## src/rtl/mc_pkg.sv

```systemverilog
`default_nettype none
// +----------------------------------------------------------------------------+
// | Module      : mc_pkg                                                       |
// | Description : Shared types and constants for the multi-cycle MIPS          |
// |               controller: state encoding, opcode/funct values, mux-select  |
// |               encodings and the per-state control decode.                  |
// |               Optional feature macro: MULTICYCLE_JUMP_LINK_EN              |
// | Revision    : 1.0 - initial release                                        |
// +----------------------------------------------------------------------------+
package mc_pkg;

  // Explicit encodings so the debug state port is stable across builds.
  typedef enum logic [3:0] {
    IDLE     = 4'd0,
    FETCH    = 4'd1,
    DECODE   = 4'd2,
    MEM_ADDR = 4'd3,
    MEM_RD   = 4'd4,
    MEM_WB   = 4'd5,
    MEM_WR   = 4'd6,
    EXEC     = 4'd7,
    ALU_WB   = 4'd8,
    BRANCH   = 4'd9,
    JUMP     = 4'd10,
`ifdef MULTICYCLE_JUMP_LINK_EN
    JAL      = 4'd11,
    JR       = 4'd12,
`endif
    ILLEGAL  = 4'd13
  } state_e;

  localparam logic [5:0] OP_RTYPE = 6'b000000;
  localparam logic [5:0] OP_LW    = 6'b100011;
  localparam logic [5:0] OP_SW    = 6'b101011;
  localparam logic [5:0] OP_ADDI  = 6'b001000;
  localparam logic [5:0] OP_ANDI  = 6'b001100;
  localparam logic [5:0] OP_BEQ   = 6'b000100;
  localparam logic [5:0] OP_J     = 6'b000010;
  localparam logic [5:0] OP_JAL   = 6'b000011;

  localparam logic [5:0] FUNCT_JR = 6'b001000;

  localparam logic [5:0] ALUOP_ADD = 6'b000000;
  localparam logic [5:0] ALUOP_SUB = 6'b000100;

  localparam logic [1:0] SRCB_B       = 2'b00;
  localparam logic [1:0] SRCB_FOUR    = 2'b01;
  localparam logic [1:0] SRCB_IMM     = 2'b10;
  localparam logic [1:0] SRCB_IMM_SH2 = 2'b11;

  localparam logic [1:0] PCSRC_ALU    = 2'b00;
  localparam logic [1:0] PCSRC_ALUOUT = 2'b01;
  localparam logic [1:0] PCSRC_JUMP   = 2'b10;
  localparam logic [1:0] PCSRC_REG    = 2'b11;

  localparam logic [1:0] REGDST_RT = 2'b00;
  localparam logic [1:0] REGDST_RD = 2'b01;
  localparam logic [1:0] REGDST_RA = 2'b10;

  localparam logic [1:0] MEMTOREG_ALUOUT = 2'b00;
  localparam logic [1:0] MEMTOREG_MDR    = 2'b01;
  localparam logic [1:0] MEMTOREG_PC     = 2'b10;

  // Registered control word; IRWrite and the fetch PCWrite are handled
  // outside because they are gated by mem_ready.
  typedef struct packed {
    logic       pc_write;
    logic       pc_write_cond;
    logic       iord;
    logic       mem_read;
    logic       mem_write;
    logic       reg_write;
    logic       alu_src_a;
    logic [1:0] mem_to_reg;
    logic [1:0] reg_dst;
    logic [1:0] alu_src_b;
    logic [1:0] pc_source;
    logic [5:0] alu_op;
    logic       illegal_op;
  } ctl_t;

  // Moore decode: control word for a state given the latched opcode.
  function automatic ctl_t ctl_decode(input state_e st, input logic [5:0] op);
    ctl_t c;
    c = '0;
    case (st)
      FETCH: begin
        c.mem_read  = 1'b1;
        c.alu_src_b = SRCB_FOUR;
        c.alu_op    = ALUOP_ADD;
        c.pc_source = PCSRC_ALU;
      end
      DECODE: begin
        c.alu_src_b = SRCB_IMM_SH2;
        c.alu_op    = ALUOP_ADD;
      end
      MEM_ADDR: begin
        c.alu_src_a = 1'b1;
        c.alu_src_b = SRCB_IMM;
        c.alu_op    = ALUOP_ADD;
      end
      MEM_RD: begin
        c.mem_read = 1'b1;
        c.iord     = 1'b1;
      end
      MEM_WB: begin
        c.reg_write  = 1'b1;
        c.reg_dst    = REGDST_RT;
        c.mem_to_reg = MEMTOREG_MDR;
      end
      MEM_WR: begin
        c.mem_write = 1'b1;
        c.iord      = 1'b1;
      end
      EXEC: begin
        c.alu_src_a = 1'b1;
        c.alu_op    = op;
        c.alu_src_b = (op == OP_RTYPE) ? SRCB_B : SRCB_IMM;
      end
      ALU_WB: begin
        c.reg_write  = 1'b1;
        c.mem_to_reg = MEMTOREG_ALUOUT;
        c.reg_dst    = (op == OP_RTYPE) ? REGDST_RD : REGDST_RT;
      end
      BRANCH: begin
        c.alu_src_a     = 1'b1;
        c.alu_src_b     = SRCB_B;
        c.alu_op        = ALUOP_SUB;
        c.pc_write_cond = 1'b1;
        c.pc_source     = PCSRC_ALUOUT;
      end
      JUMP: begin
        c.pc_write  = 1'b1;
        c.pc_source = PCSRC_JUMP;
      end
`ifdef MULTICYCLE_JUMP_LINK_EN
      JAL: begin
        c.pc_write   = 1'b1;
        c.pc_source  = PCSRC_JUMP;
        c.reg_write  = 1'b1;
        c.reg_dst    = REGDST_RA;
        c.mem_to_reg = MEMTOREG_PC;
      end
      JR: begin
        c.pc_write  = 1'b1;
        c.pc_source = PCSRC_REG;
      end
`endif
      ILLEGAL: begin
        c.illegal_op = 1'b1;
      end
      default: c = '0;
    endcase
    return c;
  endfunction

endpackage
`default_nettype wire

```

## src/rtl/multicycle_control_if.sv

```systemverilog
`default_nettype none
// +----------------------------------------------------------------------------+
// | Module      : multicycle_control_if                                        |
// | Description : Controller <-> datapath bundle: IR fields, ALU flag, memory  |
// |               handshake, all mux selects and write enables.                |
// | Revision    : 1.0 - initial release                                        |
// +----------------------------------------------------------------------------+
interface multicycle_control_if #(
  parameter int ALUOP_W = 6
);
  logic [5:0]         opcode;
  logic [5:0]         funct;
  logic               zero;
  logic               mem_ready;

  logic               PCWrite;
  logic               PCWriteCond;
  logic               IorD;
  logic               MemRead;
  logic               MemWrite;
  logic               IRWrite;
  logic               RegWrite;
  logic               ALUSrcA;
  logic [1:0]         MemtoReg;
  logic [1:0]         RegDst;
  logic [1:0]         ALUSrcB;
  logic [1:0]         PCSource;
  logic [ALUOP_W-1:0] ALUOp;
  logic               illegal_op;
  logic [3:0]         state;

  // Controller side.
  modport master (
    input  opcode, funct, zero, mem_ready,
    output PCWrite, PCWriteCond, IorD, MemRead, MemWrite, IRWrite, RegWrite,
           ALUSrcA, MemtoReg, RegDst, ALUSrcB, PCSource, ALUOp, illegal_op, state
  );

  // Datapath side.
  modport slave (
    output opcode, funct, zero, mem_ready,
    input  PCWrite, PCWriteCond, IorD, MemRead, MemWrite, IRWrite, RegWrite,
           ALUSrcA, MemtoReg, RegDst, ALUSrcB, PCSource, ALUOp, illegal_op, state
  );
endinterface
`default_nettype wire

```

## src/rtl/mc_dispatch.sv

```systemverilog
`default_nettype none
// +----------------------------------------------------------------------------+
// | Module      : mc_dispatch                                                  |
// | Description : Opcode/funct lookup selecting the state that follows DECODE. |
// |               Optional feature macro: MULTICYCLE_JUMP_LINK_EN              |
// | Revision    : 1.0 - initial release                                        |
// +----------------------------------------------------------------------------+
module mc_dispatch
  import mc_pkg::*;
(
  input  logic [5:0] opcode,
  input  logic [5:0] funct,
  output state_e     next_state
);

`ifndef MULTICYCLE_JUMP_LINK_EN
  // Without jr support the funct field has no bearing on dispatch.
  logic unused_funct;
  assign unused_funct = ^funct;
`endif

  // Map the instruction class to its first post-decode state.
  always_comb begin
    next_state = ILLEGAL;
    case (opcode)
      OP_RTYPE: begin
`ifdef MULTICYCLE_JUMP_LINK_EN
        next_state = (funct == FUNCT_JR) ? JR : EXEC;
`else
        next_state = EXEC;
`endif
      end
      OP_LW, OP_SW:     next_state = MEM_ADDR;
      OP_ADDI, OP_ANDI: next_state = EXEC;
      OP_BEQ:           next_state = BRANCH;
      OP_J:             next_state = JUMP;
`ifdef MULTICYCLE_JUMP_LINK_EN
      OP_JAL:           next_state = JAL;
`endif
      default:          next_state = ILLEGAL;
    endcase
  end

endmodule
`default_nettype wire

```

## src/rtl/multicycle_control.sv

```systemverilog
`default_nettype none
// +----------------------------------------------------------------------------+
// | Module      : multicycle_control                                           |
// | Description : Moore FSM sequencing the multi-cycle MIPS datapath through   |
// |               fetch/decode/execute/memory/write-back with a memory ready   |
// |               stall. Control outputs are registered from the next state.   |
// |               Optional feature macro: MULTICYCLE_JUMP_LINK_EN              |
// | Revision    : 1.0 - initial release                                        |
// +----------------------------------------------------------------------------+
module multicycle_control
  import mc_pkg::*;
#(
  parameter int ALUOP_W = 6
) (
  input  logic                 clk,
  input  logic                 rst_n,
  multicycle_control_if.master bus
);

  state_e     state_q;
  state_e     state_d;
  state_e     dispatch_st;
  logic [5:0] op_q;
  logic [5:0] op_d;
  ctl_t       ctl_q;
  logic       fetch_done;

  // The ALU zero flag is consumed by the datapath through PCWriteCond.
  logic unused_zero;
  assign unused_zero = bus.zero;

  mc_dispatch u_dispatch (
    .opcode     (bus.opcode),
    .funct      (bus.funct),
    .next_state (dispatch_st)
  );

  // Opcode is captured while in DECODE and held for the rest of the instruction.
  always_comb begin
    op_d = (state_q == DECODE) ? bus.opcode : op_q;
  end

  // Next-state selection; mem_ready only matters in the memory-access states.
  always_comb begin
    state_d = state_q;
    case (state_q)
      IDLE:     state_d = FETCH;
      FETCH:    if (bus.mem_ready) state_d = DECODE;
      DECODE:   state_d = dispatch_st;
      MEM_ADDR: state_d = (op_q == OP_LW) ? MEM_RD : MEM_WR;
      MEM_RD:   if (bus.mem_ready) state_d = MEM_WB;
      MEM_WR:   if (bus.mem_ready) state_d = FETCH;
      EXEC:     state_d = ALU_WB;
      default:  state_d = FETCH;
    endcase
  end

  // State, latched opcode and control word; async reset drops all outputs at once.
  always_ff @(posedge clk or negedge rst_n) begin
    if (!rst_n) begin
      state_q <= IDLE;
      op_q    <= '0;
      ctl_q   <= '0;
    end else begin
      state_q <= state_d;
      op_q    <= op_d;
      ctl_q   <= ctl_decode(state_d, op_d);
    end
  end

  // IR load and PC+4 happen only in the cycle the instruction word arrives.
  assign fetch_done = (state_q == FETCH) && bus.mem_ready;

  assign bus.PCWrite     = ctl_q.pc_write | fetch_done;
  assign bus.IRWrite     = fetch_done;
  assign bus.PCWriteCond = ctl_q.pc_write_cond;
  assign bus.IorD        = ctl_q.iord;
  assign bus.MemRead     = ctl_q.mem_read;
  assign bus.MemWrite    = ctl_q.mem_write;
  assign bus.RegWrite    = ctl_q.reg_write;
  assign bus.ALUSrcA     = ctl_q.alu_src_a;
  assign bus.MemtoReg    = ctl_q.mem_to_reg;
  assign bus.RegDst      = ctl_q.reg_dst;
  assign bus.ALUSrcB     = ctl_q.alu_src_b;
  assign bus.PCSource    = ctl_q.pc_source;
  assign bus.ALUOp       = ALUOP_W'(ctl_q.alu_op);
  assign bus.illegal_op  = ctl_q.illegal_op;
  assign bus.state       = state_q;

endmodule
`default_nettype wire
```

## src/flat_wrapper.sv

```systemverilog
// flat-port wrapper written by rule: the top's interface ports become plain ports
module multicycle_control_flat import mc_pkg::*;
#(
  parameter int ALUOP_W = 6
)
  (clk, rst_n, bus_opcode, bus_funct, bus_zero, bus_mem_ready, bus_PCWrite, bus_PCWriteCond, bus_IorD, bus_MemRead, bus_MemWrite, bus_IRWrite, bus_RegWrite, bus_ALUSrcA, bus_MemtoReg, bus_RegDst, bus_ALUSrcB, bus_PCSource, bus_ALUOp, bus_illegal_op, bus_state);
  multicycle_control_if #(.ALUOP_W(ALUOP_W)) bus_i ();
  input  logic clk;
  input  logic rst_n;
  input wire logic [$bits(bus_i.opcode)-1:0] bus_opcode;
  input wire logic [$bits(bus_i.funct)-1:0] bus_funct;
  input wire logic [$bits(bus_i.zero)-1:0] bus_zero;
  input wire logic [$bits(bus_i.mem_ready)-1:0] bus_mem_ready;
  output wire logic [$bits(bus_i.PCWrite)-1:0] bus_PCWrite;
  output wire logic [$bits(bus_i.PCWriteCond)-1:0] bus_PCWriteCond;
  output wire logic [$bits(bus_i.IorD)-1:0] bus_IorD;
  output wire logic [$bits(bus_i.MemRead)-1:0] bus_MemRead;
  output wire logic [$bits(bus_i.MemWrite)-1:0] bus_MemWrite;
  output wire logic [$bits(bus_i.IRWrite)-1:0] bus_IRWrite;
  output wire logic [$bits(bus_i.RegWrite)-1:0] bus_RegWrite;
  output wire logic [$bits(bus_i.ALUSrcA)-1:0] bus_ALUSrcA;
  output wire logic [$bits(bus_i.MemtoReg)-1:0] bus_MemtoReg;
  output wire logic [$bits(bus_i.RegDst)-1:0] bus_RegDst;
  output wire logic [$bits(bus_i.ALUSrcB)-1:0] bus_ALUSrcB;
  output wire logic [$bits(bus_i.PCSource)-1:0] bus_PCSource;
  output wire logic [$bits(bus_i.ALUOp)-1:0] bus_ALUOp;
  output wire logic [$bits(bus_i.illegal_op)-1:0] bus_illegal_op;
  output wire logic [$bits(bus_i.state)-1:0] bus_state;
  assign bus_i.opcode = bus_opcode;
  assign bus_i.funct = bus_funct;
  assign bus_i.zero = bus_zero;
  assign bus_i.mem_ready = bus_mem_ready;
  assign bus_PCWrite = bus_i.PCWrite;
  assign bus_PCWriteCond = bus_i.PCWriteCond;
  assign bus_IorD = bus_i.IorD;
  assign bus_MemRead = bus_i.MemRead;
  assign bus_MemWrite = bus_i.MemWrite;
  assign bus_IRWrite = bus_i.IRWrite;
  assign bus_RegWrite = bus_i.RegWrite;
  assign bus_ALUSrcA = bus_i.ALUSrcA;
  assign bus_MemtoReg = bus_i.MemtoReg;
  assign bus_RegDst = bus_i.RegDst;
  assign bus_ALUSrcB = bus_i.ALUSrcB;
  assign bus_PCSource = bus_i.PCSource;
  assign bus_ALUOp = bus_i.ALUOp;
  assign bus_illegal_op = bus_i.illegal_op;
  assign bus_state = bus_i.state;
  multicycle_control #(.ALUOP_W(ALUOP_W)) u_core (.clk(clk), .rst_n(rst_n), .bus(bus_i));
endmodule
```

## config.mk

```make
export PLATFORM = asap7
export DESIGN_NAME = multicycle_control_flat
export DESIGN_NICKNAME = d
export VERILOG_FILES = /design/src/rtl/mc_pkg.sv /design/src/rtl/multicycle_control_if.sv /design/src/rtl/mc_dispatch.sv /design/src/rtl/multicycle_control.sv /design/src/flat_wrapper.sv
export SDC_FILE = /design/constraint.sdc
export NUM_CORES = 1
export LEC_CHECK = 0
export ABC_AREA = 1
export BUFFER_PORTS_ARGS = -buffer_cell BUFx2_ASAP7_75t_R
export CORE_UTILIZATION = 48
export CORNER = TC
export DETAILED_ROUTE_END_ITERATION = 10
export PLACE_DENSITY = 0.74
export SYNTH_ARGS = -nofsm -noshare
export SYNTH_HDL_FRONTEND = slang
export SYNTH_SLANG_ARGS = --single-unit
```

## constraint.sdc

```tcl
# times in ps, capacitances in fF
create_clock -name clk -period 800 [get_ports clk]
set_input_delay 40 -clock clk [delete_from_list [all_inputs] [get_ports clk]]
set_output_delay 40 -clock clk [all_outputs]
set_load 2 [all_outputs]
```

# After elaboration in Yosys (flattened, before gate mapping)
# Index checks and enable logic that the tools add are counted.
# Widths: inputs -> output; s select.
dict set report classes {
  mux 21
  n_reduce_logical 9
  bitwise 1
  eq_ne 24
}
# operator n
set ops {}
lappend ops {{$eq 4x3->1 const B} 7}
lappend ops {{$pmux 4 s6} 1}
lappend ops {{$eq 6x6->1 const B} 3}
lappend ops {{$eq 4x2->1 const B} 4}
lappend ops {{$eq 4x4->1 const B} 4}
lappend ops {{$pmux 4 s4} 1}
lappend ops {{$eq 6x4->1 const B} 2}
lappend ops {{$logic_not 6->1} 2}
lappend ops {{$mux 4} 3}
lappend ops {{$pmux 6 s2} 1}
lappend ops {{$mux 1} 9}
lappend ops {{$eq 4x1->1 const B} 2}
lappend ops {{$pmux 2 s4} 1}
lappend ops {{$reduce_or 2->1} 4}
lappend ops {{$eq 6x2->1 const B} 1}
lappend ops {{$eq 6x3->1 const B} 1}
lappend ops {{$mux 6} 1}
lappend ops {{$pmux 3 s2} 1}
lappend ops {{$reduce_or 3->1} 2}
lappend ops {{$mux 2} 2}
lappend ops {{$pmux 2 s2} 1}
lappend ops {{$logic_and 1x1->1} 1}
lappend ops {{$or 1x1->1} 1}
dict set report totals {
  reg_bits 31
}

# Longest topological paths before layout
# Gate-level depths: netlist (run 1).
dict set report depth {
  word_depth 7
  depth_mapped 10
  ltp_nobuf 10
}

# By module
# A second synthesis (run 1) with hierarchy kept.
dict set report hier_totals {
  cells_unflattened 205
  hier_area_um2 26.390
}
# mod area_each_um2 seq_area_each_um2 cells_each instances
set by_module_without_submodules {}
lappend by_module_without_submodules {multicycle_control 24.101 10.614 185 1}
lappend by_module_without_submodules {mc_dispatch 2.289 0.000 20 1}

# Worst setup path before layout (run 1)
# No wires, ideal clock.
dict set report synth_timing {
  path_type {register -> register}
  startpoint {reg u_core.state_q[1], in the netlist u_core.bus.state[1]}
  endpoint {reg u_core.ctl_q (netlist bit u_core.bus.ALUSrcA)}
  stages_incl_launch_ff 9
  t_arrival_ps 258.2
  setup_ps 25.5
  required_ps 774.5
  period_less_slack_ps 283.7
  path_slack_ps 516.3
  path_cell_list {DFFASRHQNx1 -> INVx4 -> NAND2x2 -> NOR2x2 -> BUFx6f -> AOI21x1 -> AND2x2 -> NAND2x2 -> NAND2x1}
}
dict set report synth_via {
  elab_chain_len 5
}
# element line
set synth_lines {}
lappend synth_lines {{start: declaration} multicycle_control.sv:20} ;# state_e state_q;
lappend synth_lines {{start signal: assignment} multicycle_control.sv:65} ;# state_q <= state_d;
lappend synth_lines {{$eq 4x3->1, or another cell as far along} multicycle_control.sv:46} ;# case (state_q)
lappend synth_lines {{$pmux 4 s6 (*)} multicycle_control.sv:46}
lappend synth_lines {{$eq 4x2->1, or another cell as far along} mc_pkg.sv:86} ;# case (st)
lappend synth_lines {{$reduce_or 3->1 (no line) (*)} n/a}
lappend synth_lines {{$mux 1 (*)} mc_pkg.sv:86}
lappend synth_lines {{end signal: assignment} multicycle_control.sv:67} ;# ctl_q <= ctl_decode(state_d, op_d);
lappend synth_lines {{end: declaration} multicycle_control.sv:25} ;# ctl_t ctl_q;
# Every way passes the cells marked *; elsewhere a longest branch is shown, timed or not.

# Final worst setup path (run 1)
dict set report layout_timing {
  startpoint {reg u_core.state_q[1], in the netlist u_core.bus.state[1]}
  endpoint {reg u_core.ctl_q (netlist bit u_core.bus.ALUSrcB[1])}
}
# element line
set layout_rtl {}
lappend layout_rtl {{$eq 4x3->1, or another cell as far along} multicycle_control.sv:46}
lappend layout_rtl {{$pmux 4 s6 (*)} multicycle_control.sv:46}
lappend layout_rtl {{named net u_core.state_d[0]} multicycle_control.sv:21} ;# state_e state_d;
lappend layout_rtl {{$eq 4x3->1, or another cell as far along} mc_pkg.sv:86}
lappend layout_rtl {{$pmux 2 s4 (*)} mc_pkg.sv:86}
# Mark *: on every way through the listed nets, which the timed path passes. The rest lies on a longest branch.

==> results of run 1 <==
==> sequential cells by signal, indices dropped and copies added, names as in the netlist, 2 cells and up <==
name / count
u_core.bus.ALUOp: 2
u_core.bus.state: 4
u_core.op_q: 6
u_core.bus.ALUSrcB: 2
==> cell type report <==
cell class / count / share of cell area
tap: 48 / 0.05565
tie: 30 / 0.05217
inverter: 35 / 0.06783
clock buffer: 4 / 0.01565
sequential: 24 / 0.3617
timing repair buffer: 30 / 0.08696
multi-input combinational: 89 / 0.3600
==> routing by layer <==
| layer | track usage | wire length [um] |
|---|---|---|
| M2 | 0.1186 | 121 |
| M3 | 0.1004 | 137 |
| M4 | 0.01426 | 18 |
| M5 | 0.02586 | 13 |
| M6 | 0 | 0 |
| M7 | 0 | 0 |
==> synth_stat cells (all sizes together), types with 2 or more instances <==
library cell | n | area [sq um]
INV | 35 | 1.706
OAI21 | 8 | 0.9331
NAND3 | 4 | 0.7727
NAND2 | 28 | 2.683
AO21 | 9 | 0.8019
OR3 | 2 | 0.1750
DFFASRHQN | 24 | 9.098
NOR2 | 29 | 2.712
BUF | 11 | 0.8894
AOI21 | 3 | 0.3499
AND2 | 3 | 0.2624
==> critical path, cell delays in order (launching register included) <==
cell and delay (ps):
DFFASRHQNx1 91, INVx4 19, NAND2x2 14, NOR2x2 41, OAI21x1 30, NAND3x2 32, OAI21x1 26, NOR2x2 16
NAND2x1 14, NAND2x1 12
==> metrics by stage <==
| stage | instances | hold WS (ps) | total power [uW] | util | instance area, sq um |
|---|---|---|---|---|---|
| CTS | 260 | 10.78 | 179.5 | 0.5940 | 25.15 |
| global placement | 255 | 59.03 | 161.5 | 0.5830 | 24.68 |
| global route | 260 | 7.846 | 186.0 | 0.5940 | 25.15 |
| finish | 260 | 12.29 | 178.0 | 0.5940 | 25.15 |
| floorplan | 189 | 18.84 | 146.7 | - | 22.06 |
| detailed placement | 255 | 59.35 | 161.9 | 0.5830 | 24.68 |
==> report_power, final <==
group,internal [uW],switching [uW]
logic,37.5,64.2
clock network,8.08,10.2
registers,47.9,10.1
total,93.5,84.5
==> cell usage in the layout (no fill, tap or decap) <==
| cell type | Yosys | routed |
|---|---|---|
| OR3x1 | 2 | 2 |
| INVx2 | 3 | 3 |
| NAND3x2 | 1 | 1 |
| AO21x1 | 8 | 8 |
| AO21x2 | 1 | 1 |
| AND2x2 | 3 | 3 |
| AOI21x1 | 3 | 3 |
| TIEHIx1 | 1 | 24 |
| BUFx2 | 9 | 33 |
| TIELOx1 | 1 | 6 |
| DFFASRHQNx1 | 24 | 24 |
| AOI211x1 | 1 | 1 |
| NAND2x1 | 24 | 24 |
| NAND3x1 | 3 | 3 |
| NOR2x2 | 3 | 3 |
| NOR2x1 | 26 | 26 |
| INVx1 | 29 | 29 |
| OAI21x1 | 8 | 8 |
| OR4x1 | 1 | 1 |
| NAND2x2 | 4 | 4 |
| BUFx8 | 0 | 1 |
| AND3x1 | 1 | 1 |
| INVx4 | 3 | 3 |
==> path summary, 6_finish.rpt <==
kind / endpoint / slack, ps / depth (start not counted)
worst max-delay path: u_core.bus.ALUSrcB[1]$_DFF_PN0_ / 486 / 9
worst min-delay path: u_core.op_q[1]$_DFF_PN0_ / 12 / 2
worst max register to register: u_core.bus.ALUSrcB[1]$_DFF_PN0_ / 486 / 9
worst min register to register: u_core.op_q[0]$_DFF_PN0_ / 80 / 2
max in group asynchronous: u_core.op_q[2]$_DFF_PN0_ / 758 / 2
min in group asynchronous: u_core.bus.MemRead$_DFF_PN0_ / 15 / 2
==> cell families after synthesis <==
kind of cell	count (synthesis)
AO/OA/AOI/OAI	21
flip-flops	24
other	2
AND/OR/NAND/NOR	68
buffers and inverters	46
==> repair_timing <==
item	CTS	global route
setup endpoints to repair	0	0
hold endpoints to repair	3	0
hold buffers	1	0
==> summary.txt, run 1 <==
Hold path
  – Min-delay worst type: input pin to flip-flop
  – Min-delay src: bus_opcode[1]

Final layout
  – Register Area: around 9.1 sq um
  – Area of the multi-input gates: 9.054 sq um
  – Syn-to-layout area delta: 20.71%
  – Nets: 229
  – Layout cell share with drive strength beyond 1: 0.2453
  – FILL cells: 256
  – Diode count: 0

CTS
  – CTS sink count: 24
  – CTS tree: built
  – Post-CTS setup buffer count: 0
  – Worst skew pair latency: 48 ps
  – CTS Buf Count: 3
  – # H-tree levels: 1
  – # resized after CTS: 0
  – Worst-case clock buffer depth: 2
  – Root buf cell: BUFx2
  – Register clock-pin slew on the reported worst setup and hold paths: about 39 ps

Global route
  – Largest net degree at the start of global routing: 25
  – Vias in the first global route: approximately 1,200
  – GRT Overall Usage: 0.05297
  – First-pass GRT wire length: about 500 um
  – Grt ovf: 0

Yosys
  – Adder-cell area share of the yosys netlist: 0
  – Netlist Area Pre-Place: roughly 21 sq um
  – Complex-gate fraction of the synthesized area: 0.1085
  – Yosys warning count: 1
  – Cells after Synth: 161
  – Post-synthesis simple-gate area fraction: 0.3261
  – Seq cells post-synth: 24
  – Ys flop type: DFFASRHQNx1
  – Seq/Total Area, Yosys: 0.4367
  – XOR/XNOR Fraction of Synth Area: 0
  – Asr flop ratio synth: 1.000
  – Synth cell types: 24
  – Largest family of logic cells by synthesized area: simple AND/OR/NAND/NOR gates
  – Mean post-synth cell area: 0.1294 sq um

Setup path
  – Setup Crit Path Kind: flip-flop to flip-flop
  – CP required: between 800 and 900 ps
  – R2R Path Start: u_core.bus.state[1]$_DFF_PN0_
  – Worst Setup SP: u_core.bus.state[1]$_DFF_PN0_
  – Startpoint Class: flip-flop
  – Critical Path Sink Type: flip-flop
  – WP data arrival: 346 ps
  – Critical Path Fanout Max: 17

Detailed routing
  – DRT iter0 DRCs: 27
  – DR WL/cell: 1.115 um
  – Via density: 4.977
  – Via count: about 1,300
  – 1st-pass router iterations: 2
  – Residual DRC count: 0
  – ANT nets after route: 0
  – Routed WL: 290 um

Timing
  – Final Hold Vio Count: 0
  – Clock period minus worst slack: 313.7 ps
  – Unrepaired setup endpoints after global routing: false
  – Setup TNS: 0 ps
  – Final setup viols: 0
  – Tcrit/Tclk final: 0.3922
  – Final Max Tran Viols: 0
  – Clock skew: 4.174 ps
  – Worst slew pin tran: around 100 ps
  – Fin worst setup slack: 486.3 ps
  – Max transition margin: 0.6803
  – F_max: 3188 MHz

Floorplanning
  – Die width: 8.588 um
  – Starting Density: 0.4921
  – Rows: 24
  – Ports: 43
  – Core Box Area: approximately 42 sq um
  – Die area: ~74 sq um
  – Die Ht: 8.588 um

Placement
  – Post-DP HPWL: 247.2 um
  – Number of port buffers: 29
  – Pre-CTS WS: 489.4 ps
  – Placer Congestion: about 0.49

Power and ir drop
  – Pwr dens: between 7000 and 8000 mW/mm^2
  – Peak supply drop: approximately 0.0013 V
  – Leak Pwr: 0.01572 uW

Run status
  – Status: completed

Run
  – Number of max-cap violations: 0
Power figures use the tool's default switching activity.
==> inputs of run 2 (changes only) <==
--- a/config.mk
+++ b/config.mk
@@ -10,7 +10,7 @@
 export CORE_UTILIZATION = 48
 export CORNER = TC
 export DETAILED_ROUTE_END_ITERATION = 10
-export PLACE_DENSITY = 0.74
+export PLACE_DENSITY = 0.77
 export SYNTH_ARGS = -nofsm -noshare
 export SYNTH_HDL_FRONTEND = slang
 export SYNTH_SLANG_ARGS = --single-unit
==> constraint.sdc (replaced) <==
# times in ps, capacitances in fF
create_clock -name clk -period 280 [get_ports clk]
set_input_delay 14 -clock clk [delete_from_list [all_inputs] [get_ports clk]]
set_output_delay 14 -clock clk [all_outputs]
set_load 2 [all_outputs]
==> run 2 against run 1 <==
- routed wire length up 7.9%
- critical path depth down 3
- die area stayed put
- clock-buffer cell count shrank 1
- via count is 8.0% higher
- cell count rose by 8.5%
- utilization rose by 5.0 points
- clock skew grew 0.48 ps
- critical path type is now flip-flop to output pin
==> summary.txt, run 2 (same netlist as run 1, synthesis figures left out) <==
Run status
  – Status: completed

Floorplanning
  – Die area: 73.75 sq um
  – Ports: 43
  – Die width: roughly 8.6 um
  – Starting Density: 0.4921
  – Core Box Area: approximately 42 sq um
  – Rows: 24
  – Die Ht: 8.588 um

Setup path
  – Slowest cell on crit path: DFFASRHQNx1
  – Critical Path Sink Type: output pin
  – R2R Path Start: u_core.bus.state[2]$_DFF_PN0_
  – Critical Path Fanout Max: 5
  – Startpoint Class: flip-flop
  – Worst Setup SP: u_core.bus.state[2]$_DFF_PN0_
  – Slowest stage delay, CP: about 84 ps
  – Setup Crit Path Kind: flip-flop to output pin
  – Cells along the critical path: NAND2x2, NOR2x1, NAND2x1, BUFx3, NAND2x1, BUFx3
  – WP data arrival: 259 ps
  – CP required: 266 ps

Final layout
  – Most common cell after layout, fill and taps aside: BUFx2
  – Layout cell share with drive strength beyond 1: 0.3419
  – Syn-to-layout area delta: 30.79%
  – Nets: 251
  – FILL cells: 254
  – Diode count: 0
  – Largest Register: u_core.op_q
  – Highest-count cells in the layout ignoring fill and taps: BUFx2 (41), INVx1 (28), NOR2x1 (25)
  – Max reg flops: 6

Power and ir drop
  – Pwr Total: 558.0 uW
  – Switching share of total power: 0.4617
  – Power share of the combinational group: 0.639
  – Sequential Power Share: 0.282
  – Sw Pwr: ~260 uW
  – Pwr dens: between 20,000 and 25,000 mW/mm^2
  – Peak supply drop: 0.004400 V
  – Clock power share: 0.079
  – Pint: 300.3 uW
  – Leak Pwr: 0.01866 uW

Global route
  – GRT Overall Usage: 0.05716
  – Grt ovf: 0
  – Largest net degree at the start of global routing: 25
  – First-pass GRT wire length: 546 um
  – Vias in the first global route: 1,324

Timing
  – Clock skew: 4.658 ps
  – Final Hold Vio Count: 0
  – Worst slew pin tran: 103.1 ps
  – Max transition margin: 0.6777
  – Tcrit/Tclk final: 0.9755
  – F_max: 3661 MHz
  – Hold_ws: 0.7494 ps
  – Unrepaired setup endpoints after global routing: true
  – Final Max Tran Viols: 0
  – Clock period minus worst slack: 273.1 ps
  – Final setup viols: 0
  – Fin worst setup slack: 6.861 ps

CTS
  – Register clock-pin slew on the reported worst setup and hold paths: around 41 ps
  – # H-tree levels: 1
  – CTS sink count: 24
  – Worst skew pair latency: 50 ps
  – Root buf cell: BUFx2
  – Worst-case clock buffer depth: 2
  – CTS tree: built
  – CTS Buf Count: 3

Detailed routing
  – Via count: 1,397
  – ANT nets after route: 0
  – DR WL M4: around 18 um
  – Residual DRC count: 0
  – DR WL/cell: ~1.1 um
  – Wire length on M3: between 150 and 200 um
  – Wl on M2: 126 um
  – 1st-pass router iterations: 2
  – DRT iter0 DRCs: 25
  – Via density: 4.954
  – Routed WL: 313 um

Placement
  – Post-DP HPWL: 254.2 um
  – Number of port buffers: 29
  – Pre-CTS WS: approximately 1.4 ps
  – Placer Congestion: 0.4836

Run
  – Number of max-cap violations: 0

Hold path
  – Min-delay worst type: input pin to asynchronous set/reset pin
==> run 2: layer usage <==
| metal | share of wire | vias up | global-route usage |
|---|---|---|---|
| M7 | 0 | - | 0 |
| M6 | 0 | 0 | 0 |
| M2 | 0.40 | 736 | 0.1283 |
| M1 | - | 580 | - |
| M5 | 0.045 | 0 | 0.02529 |
| M4 | 0.058 | 21 | 0.01317 |
| M3 | 0.49 | 60 | 0.1118 |
==> run 2: final timing paths <==
| check | to | slack, ps | cells after the start |
|---|---|---|---|
| hold reg to reg | u_core.op_q[4]$_DFF_PN0_ | 78 | 2 |
| max in group asynchronous | u_core.bus.RegWrite$_DFF_PN0_ | 249 | 3 |
| setup / recovery | bus_PCWrite | 7 | 6 |
| min in group clk | u_core.op_q[4]$_DFF_PN0_ | 3 | 3 |
| hold / removal | u_core.bus.MemRead$_DFF_PN0_ | 0.7 | 3 |
| setup reg to reg | u_core.bus.RegDst[0]$_DFF_PN0_ | 10 | 6 |
==> run 2: power by group through the flow <==
stage               clock network (uW)  registers [uW]  logic, uW
floorplan                            0             167        252
global placement                     0             168        302
detailed placement                   0             169        304
CTS                               44.6             162        331
global route                      47.9             159        377
finish                            43.9             157        357
==> run 2: timing repair <==
item,4_1_cts,5_1_grt
hold buffers,10,1
resized for setup,3,6
hold endpoints to repair,30,1
pin swaps,0,6
endpoints found under the setup margin,6,11
setup buffers,4,4
==> run 2: stage by stage <==
step / setup TNS [ps] / utilization / std cells / cell area, sq um
after floorplan: -0.9740 / - / 189 / 22.06
after global placement: 0 / 0.5913 / 259 / 25.03
after detailed placement: 0 / 0.5913 / 259 / 25.03
after CTS: -0.1575 / 0.6281 / 277 / 26.59
after global routing: -6.479 / 0.6436 / 282 / 27.25
final: 0 / 0.6436 / 282 / 27.25
==> run 2: cell type report <==
type	count	area [sq um]	area share
Tap cell	48	1.400	0.05136
Multi-Input combinational cell	89	9.258	0.3398
Clock inverter	1	0.07290	0.002675
Tie cell	30	1.312	0.04815
Inverter	35	1.720	0.06314
Timing Repair Buffer	52	4.170	0.1530
Clock buffer	3	0.2187	0.008026
Sequential cell	24	9.098	0.3339
==> run 2: critical path, delay by kind of cell (launching register included) <==
kind / cells / cell delay [ps]
flops: 1 / 84
simple gates: 4 / 81
buf+inv: 2 / 43
==> inputs of run 3 (changes only) <==
--- a/config.mk
+++ b/config.mk
@@ -5,12 +5,11 @@
 export SDC_FILE = /design/constraint.sdc
 export NUM_CORES = 1
 export LEC_CHECK = 0
-export ABC_AREA = 1
 export BUFFER_PORTS_ARGS = -buffer_cell BUFx2_ASAP7_75t_R
-export CORE_UTILIZATION = 48
+export CORE_UTILIZATION = 47
 export CORNER = TC
 export DETAILED_ROUTE_END_ITERATION = 10
-export PLACE_DENSITY = 0.77
+export PLACE_DENSITY = 0.76
 export SYNTH_ARGS = -nofsm -noshare
 export SYNTH_HDL_FRONTEND = slang
 export SYNTH_SLANG_ARGS = --single-unit
==> run 3 against run 2 <==
- clock-buffer cell count stayed put
- area after synthesis is 4.2% lower
- utilization is 0.95 points lower
- via count is 4.5% higher
- worst hold slack worse by 0.52 ps
- cell count is 8.2% lower
- synthesized cell count is 11% lower
- critical endpoint is now u_core.bus.ALUSrcB[1]$_DFF_PN0_
- largest cell class is now flip-flops and latches
==> summary.txt, run 3 <==
Setup path
  – FF-to-FF setup slack: around 2.1 ps
  – Startpoint Class: flip-flop
  – CP bufs+invs: 4
  – Setup Crit Path Kind: flip-flop to flip-flop
  – Slowest cell on crit path: DFFASRHQNx1
  – Critical Path Fanout Max: 6
  – Cells along the critical path: BUFx3, INVx6, BUFx3, OA211x2, OA21x2, NOR2x2, INVx2, AND3x1, OA21x2
  – CP required: 316 ps
  – Slowest stage delay, CP: roughly 73 ps
  – Top delay family on crit path: buffers and inverters
  – WP data arrival: 314 ps
  – Critical Path Sink Type: flip-flop

Placement
  – Post-DP HPWL: around 290 um
  – Placed Area: 23.91 sq um
  – Number of port buffers: 29
  – Placer Congestion: 0.4663

Floorplanning
  – Starting Density: 0.4960
  – Die Ht: 8.516 um
  – Core Box Area: 40.24 sq um
  – Rows: 23
  – Die width: 8.516 um
  – Die area: 72.52 sq um
  – Ports: 43

Detailed routing
  – DR WL/cell: 1.425 um
  – 1st-pass router iterations: 2
  – Via count: 1,460
  – DRT iter0 DRCs: 7
  – ANT nets after route: 0
  – Via density: ~5.6
  – Residual DRC count: 0
  – Routed WL: 369 um

Yosys
  – Synth cell types: 37
  – Cells after Synth: 144
  – Seq cells post-synth: 24
  – Seq/Total Area, Yosys: 0.4558
  – Yosys warning count: 1
  – Mean post-synth cell area: 0.1386 sq um
  – Top cells by count, synth: INVx1 (25), DFFASRHQNx1 (24), OA21x2 (12), NAND2x1 (10), BUFx2 (8)
  – Count leader, synth: INVx1
  – Post-synthesis cell type with the largest combined area: DFFASRHQNx1
  – Area contributors post-synth: DFFASRHQNx1 (46%), OA21x2 (6.1%), INVx1 (5.5%)
  – Synth top area share: 0.4558
  – Asr flop ratio synth: 1.000
  – Netlist Area Pre-Place: around 20 sq um
  – Ys flop type: DFFASRHQNx1

Timing
  – Final Max Tran Viols: 0
  – Max transition margin: 0.6780
  – Hold_ws: 0.2342 ps
  – Clock skew: 5.327 ps
  – Worst slew pin tran: 103.0 ps
  – Clock period minus worst slack: 277.9 ps
  – Final setup viols: 0
  – Tcrit/Tclk final: 0.9925
  – Final Hold Vio Count: 0
  – F_max: 3598 MHz

Global route
  – Grt ovf: 0
  – GRT Overall Usage: 0.06509
  – First-pass GRT wire length: 591 um
  – Vias in the first global route: 1,401
  – Largest net degree at the start of global routing: 25

Run status
  – Status: completed

Final layout
  – Syn-to-layout area delta: 27.83%
  – Max reg flops: 6
  – Highest-count cells in the layout ignoring fill and taps: BUFx2 (38), INVx1 (25), DFFASRHQNx1 (24), TIEHIx1 (24), BUFx3 (14)
  – Largest Register: u_core.op_q
  – Most common cell after layout, fill and taps aside: BUFx2
  – Finished Core Util: 0.6341
  – Nets: 230
  – Layout cell share with drive strength beyond 1: 0.4554
  – Design area: 25.52 sq um
  – Diode count: 0

CTS
  – CTS tree: built
  – # H-tree levels: 1
  – Register clock-pin slew on the reported worst setup and hold paths: 44 ps
  – CTS Buf Count: 3
  – Root buf cell: BUFx2
  – Worst skew pair latency: between 50 and 60 ps
  – CTS sink count: 24
  – Worst-case clock buffer depth: 2

Hold path
  – Min-delay worst type: input pin to asynchronous set/reset pin

Power and ir drop
  – Leak Pwr: about 0.018 uW
  – Peak supply drop: approximately 0.0068 V
  – Pwr dens: 21,320 mW/mm^2

Run
  – Number of max-cap violations: 0
## run 3: cell types whose count changed after synthesis, moves of 4 or more
cell	previous run	this run
AND4x2	0	4
OR4x1	1	5
OA211x2	0	4
BUFx6f	1	5
NOR2x1	26	5
NAND2x2	4	0
INVx1	29	25
OA21x2	0	12
OAI21x1	8	1
NAND2x1	24	10
## run 3: final timing paths
path	startpoint	to	depth (start not counted)
max	u_core.bus.state[2]$_DFF_PN0_	u_core.bus.ALUSrcB[1]$_DFF_PN0_	9
min	rst_n	u_core.bus.RegDst[0]$_DFF_PN0_	3
max reg2reg	u_core.bus.state[2]$_DFF_PN0_	u_core.bus.ALUSrcB[1]$_DFF_PN0_	9
min reg2reg	u_core.op_q[1]$_DFF_PN0_	u_core.op_q[1]$_DFF_PN0_	2
max in group asynchronous	rst_n	u_core.bus.RegWrite$_DFF_PN0_	3
min in group clk	bus_mem_ready	u_core.bus.MemtoReg[0]$_DFF_PN0_	3
## run 3: power breakdown
part,total (uW),switching (uW),internal (uW)
clock network,44.6,31.9,12.7
registers,163,18.9,144
logic,336,171,165
## run 3: cell families after synthesis
group,Yosys count,share of synthesized area
flip-flops,24,0.4558
AND/OR/NAND/NOR,45,0.2418
XOR/XNOR,1,0.008035
buffers and inverters,46,0.1563
other,2,0.004383
AO/OA/AOI/OAI,26,0.1337
## run 3: tightest hold or removal path: stages
cell	delay, ps
BUFx2	13
BUFx2	16
BUFx2	50
## run 3: layout make-up
type	instances	area, sq um
clock buffers	3	0.2187
repair buffers	51	4.068
flip-flops and latches	24	9.098
tie cells	30	1.312
multi-input cells	72	7.684
clock inverters	1	0.07290
fillers	215	14.73
inverters	32	1.720
well taps	46	1.341
## run 3: per-stage QoR
step / cells / total power, uW / setup TNS (ps) / setup WS (ps)
after floorplan: 172 / 424.2 / 0 / 5.706
after global placement: 240 / 468.1 / 0 / 1.605
after detailed placement: 240 / 474.9 / -4.465 / -4.465
after CTS: 252 / 524.6 / -3.383 / -2.581
after global routing: 259 / 563.8 / -4.560 / -2.471
final: 259 / 543.9 / 0 / 2.098
## run 3: timing repair
| item | 4_1_cts | 5_1_grt |
|---|---|---|
| hold buffers | 7 | 0 |
| endpoints found under the hold margin | 30 | 0 |
| pin swaps | 5 | 7 |
| setup endpoints to repair | 5 | 4 |
| setup buffers | 1 | 7 |
| resized for setup | 3 | 0 |
## run 3: metal layers
layer  global-route usage  share of wire  wire (um)  up-vias
M6                      0              0          0        0
M2                 0.1241           0.28        105      771
M3                 0.1474           0.55        202       97
M4                0.01787           0.11         39       26
M7                      0              0          0        -
M1                      -              -          -      566
M5                0.02563          0.060         22        0
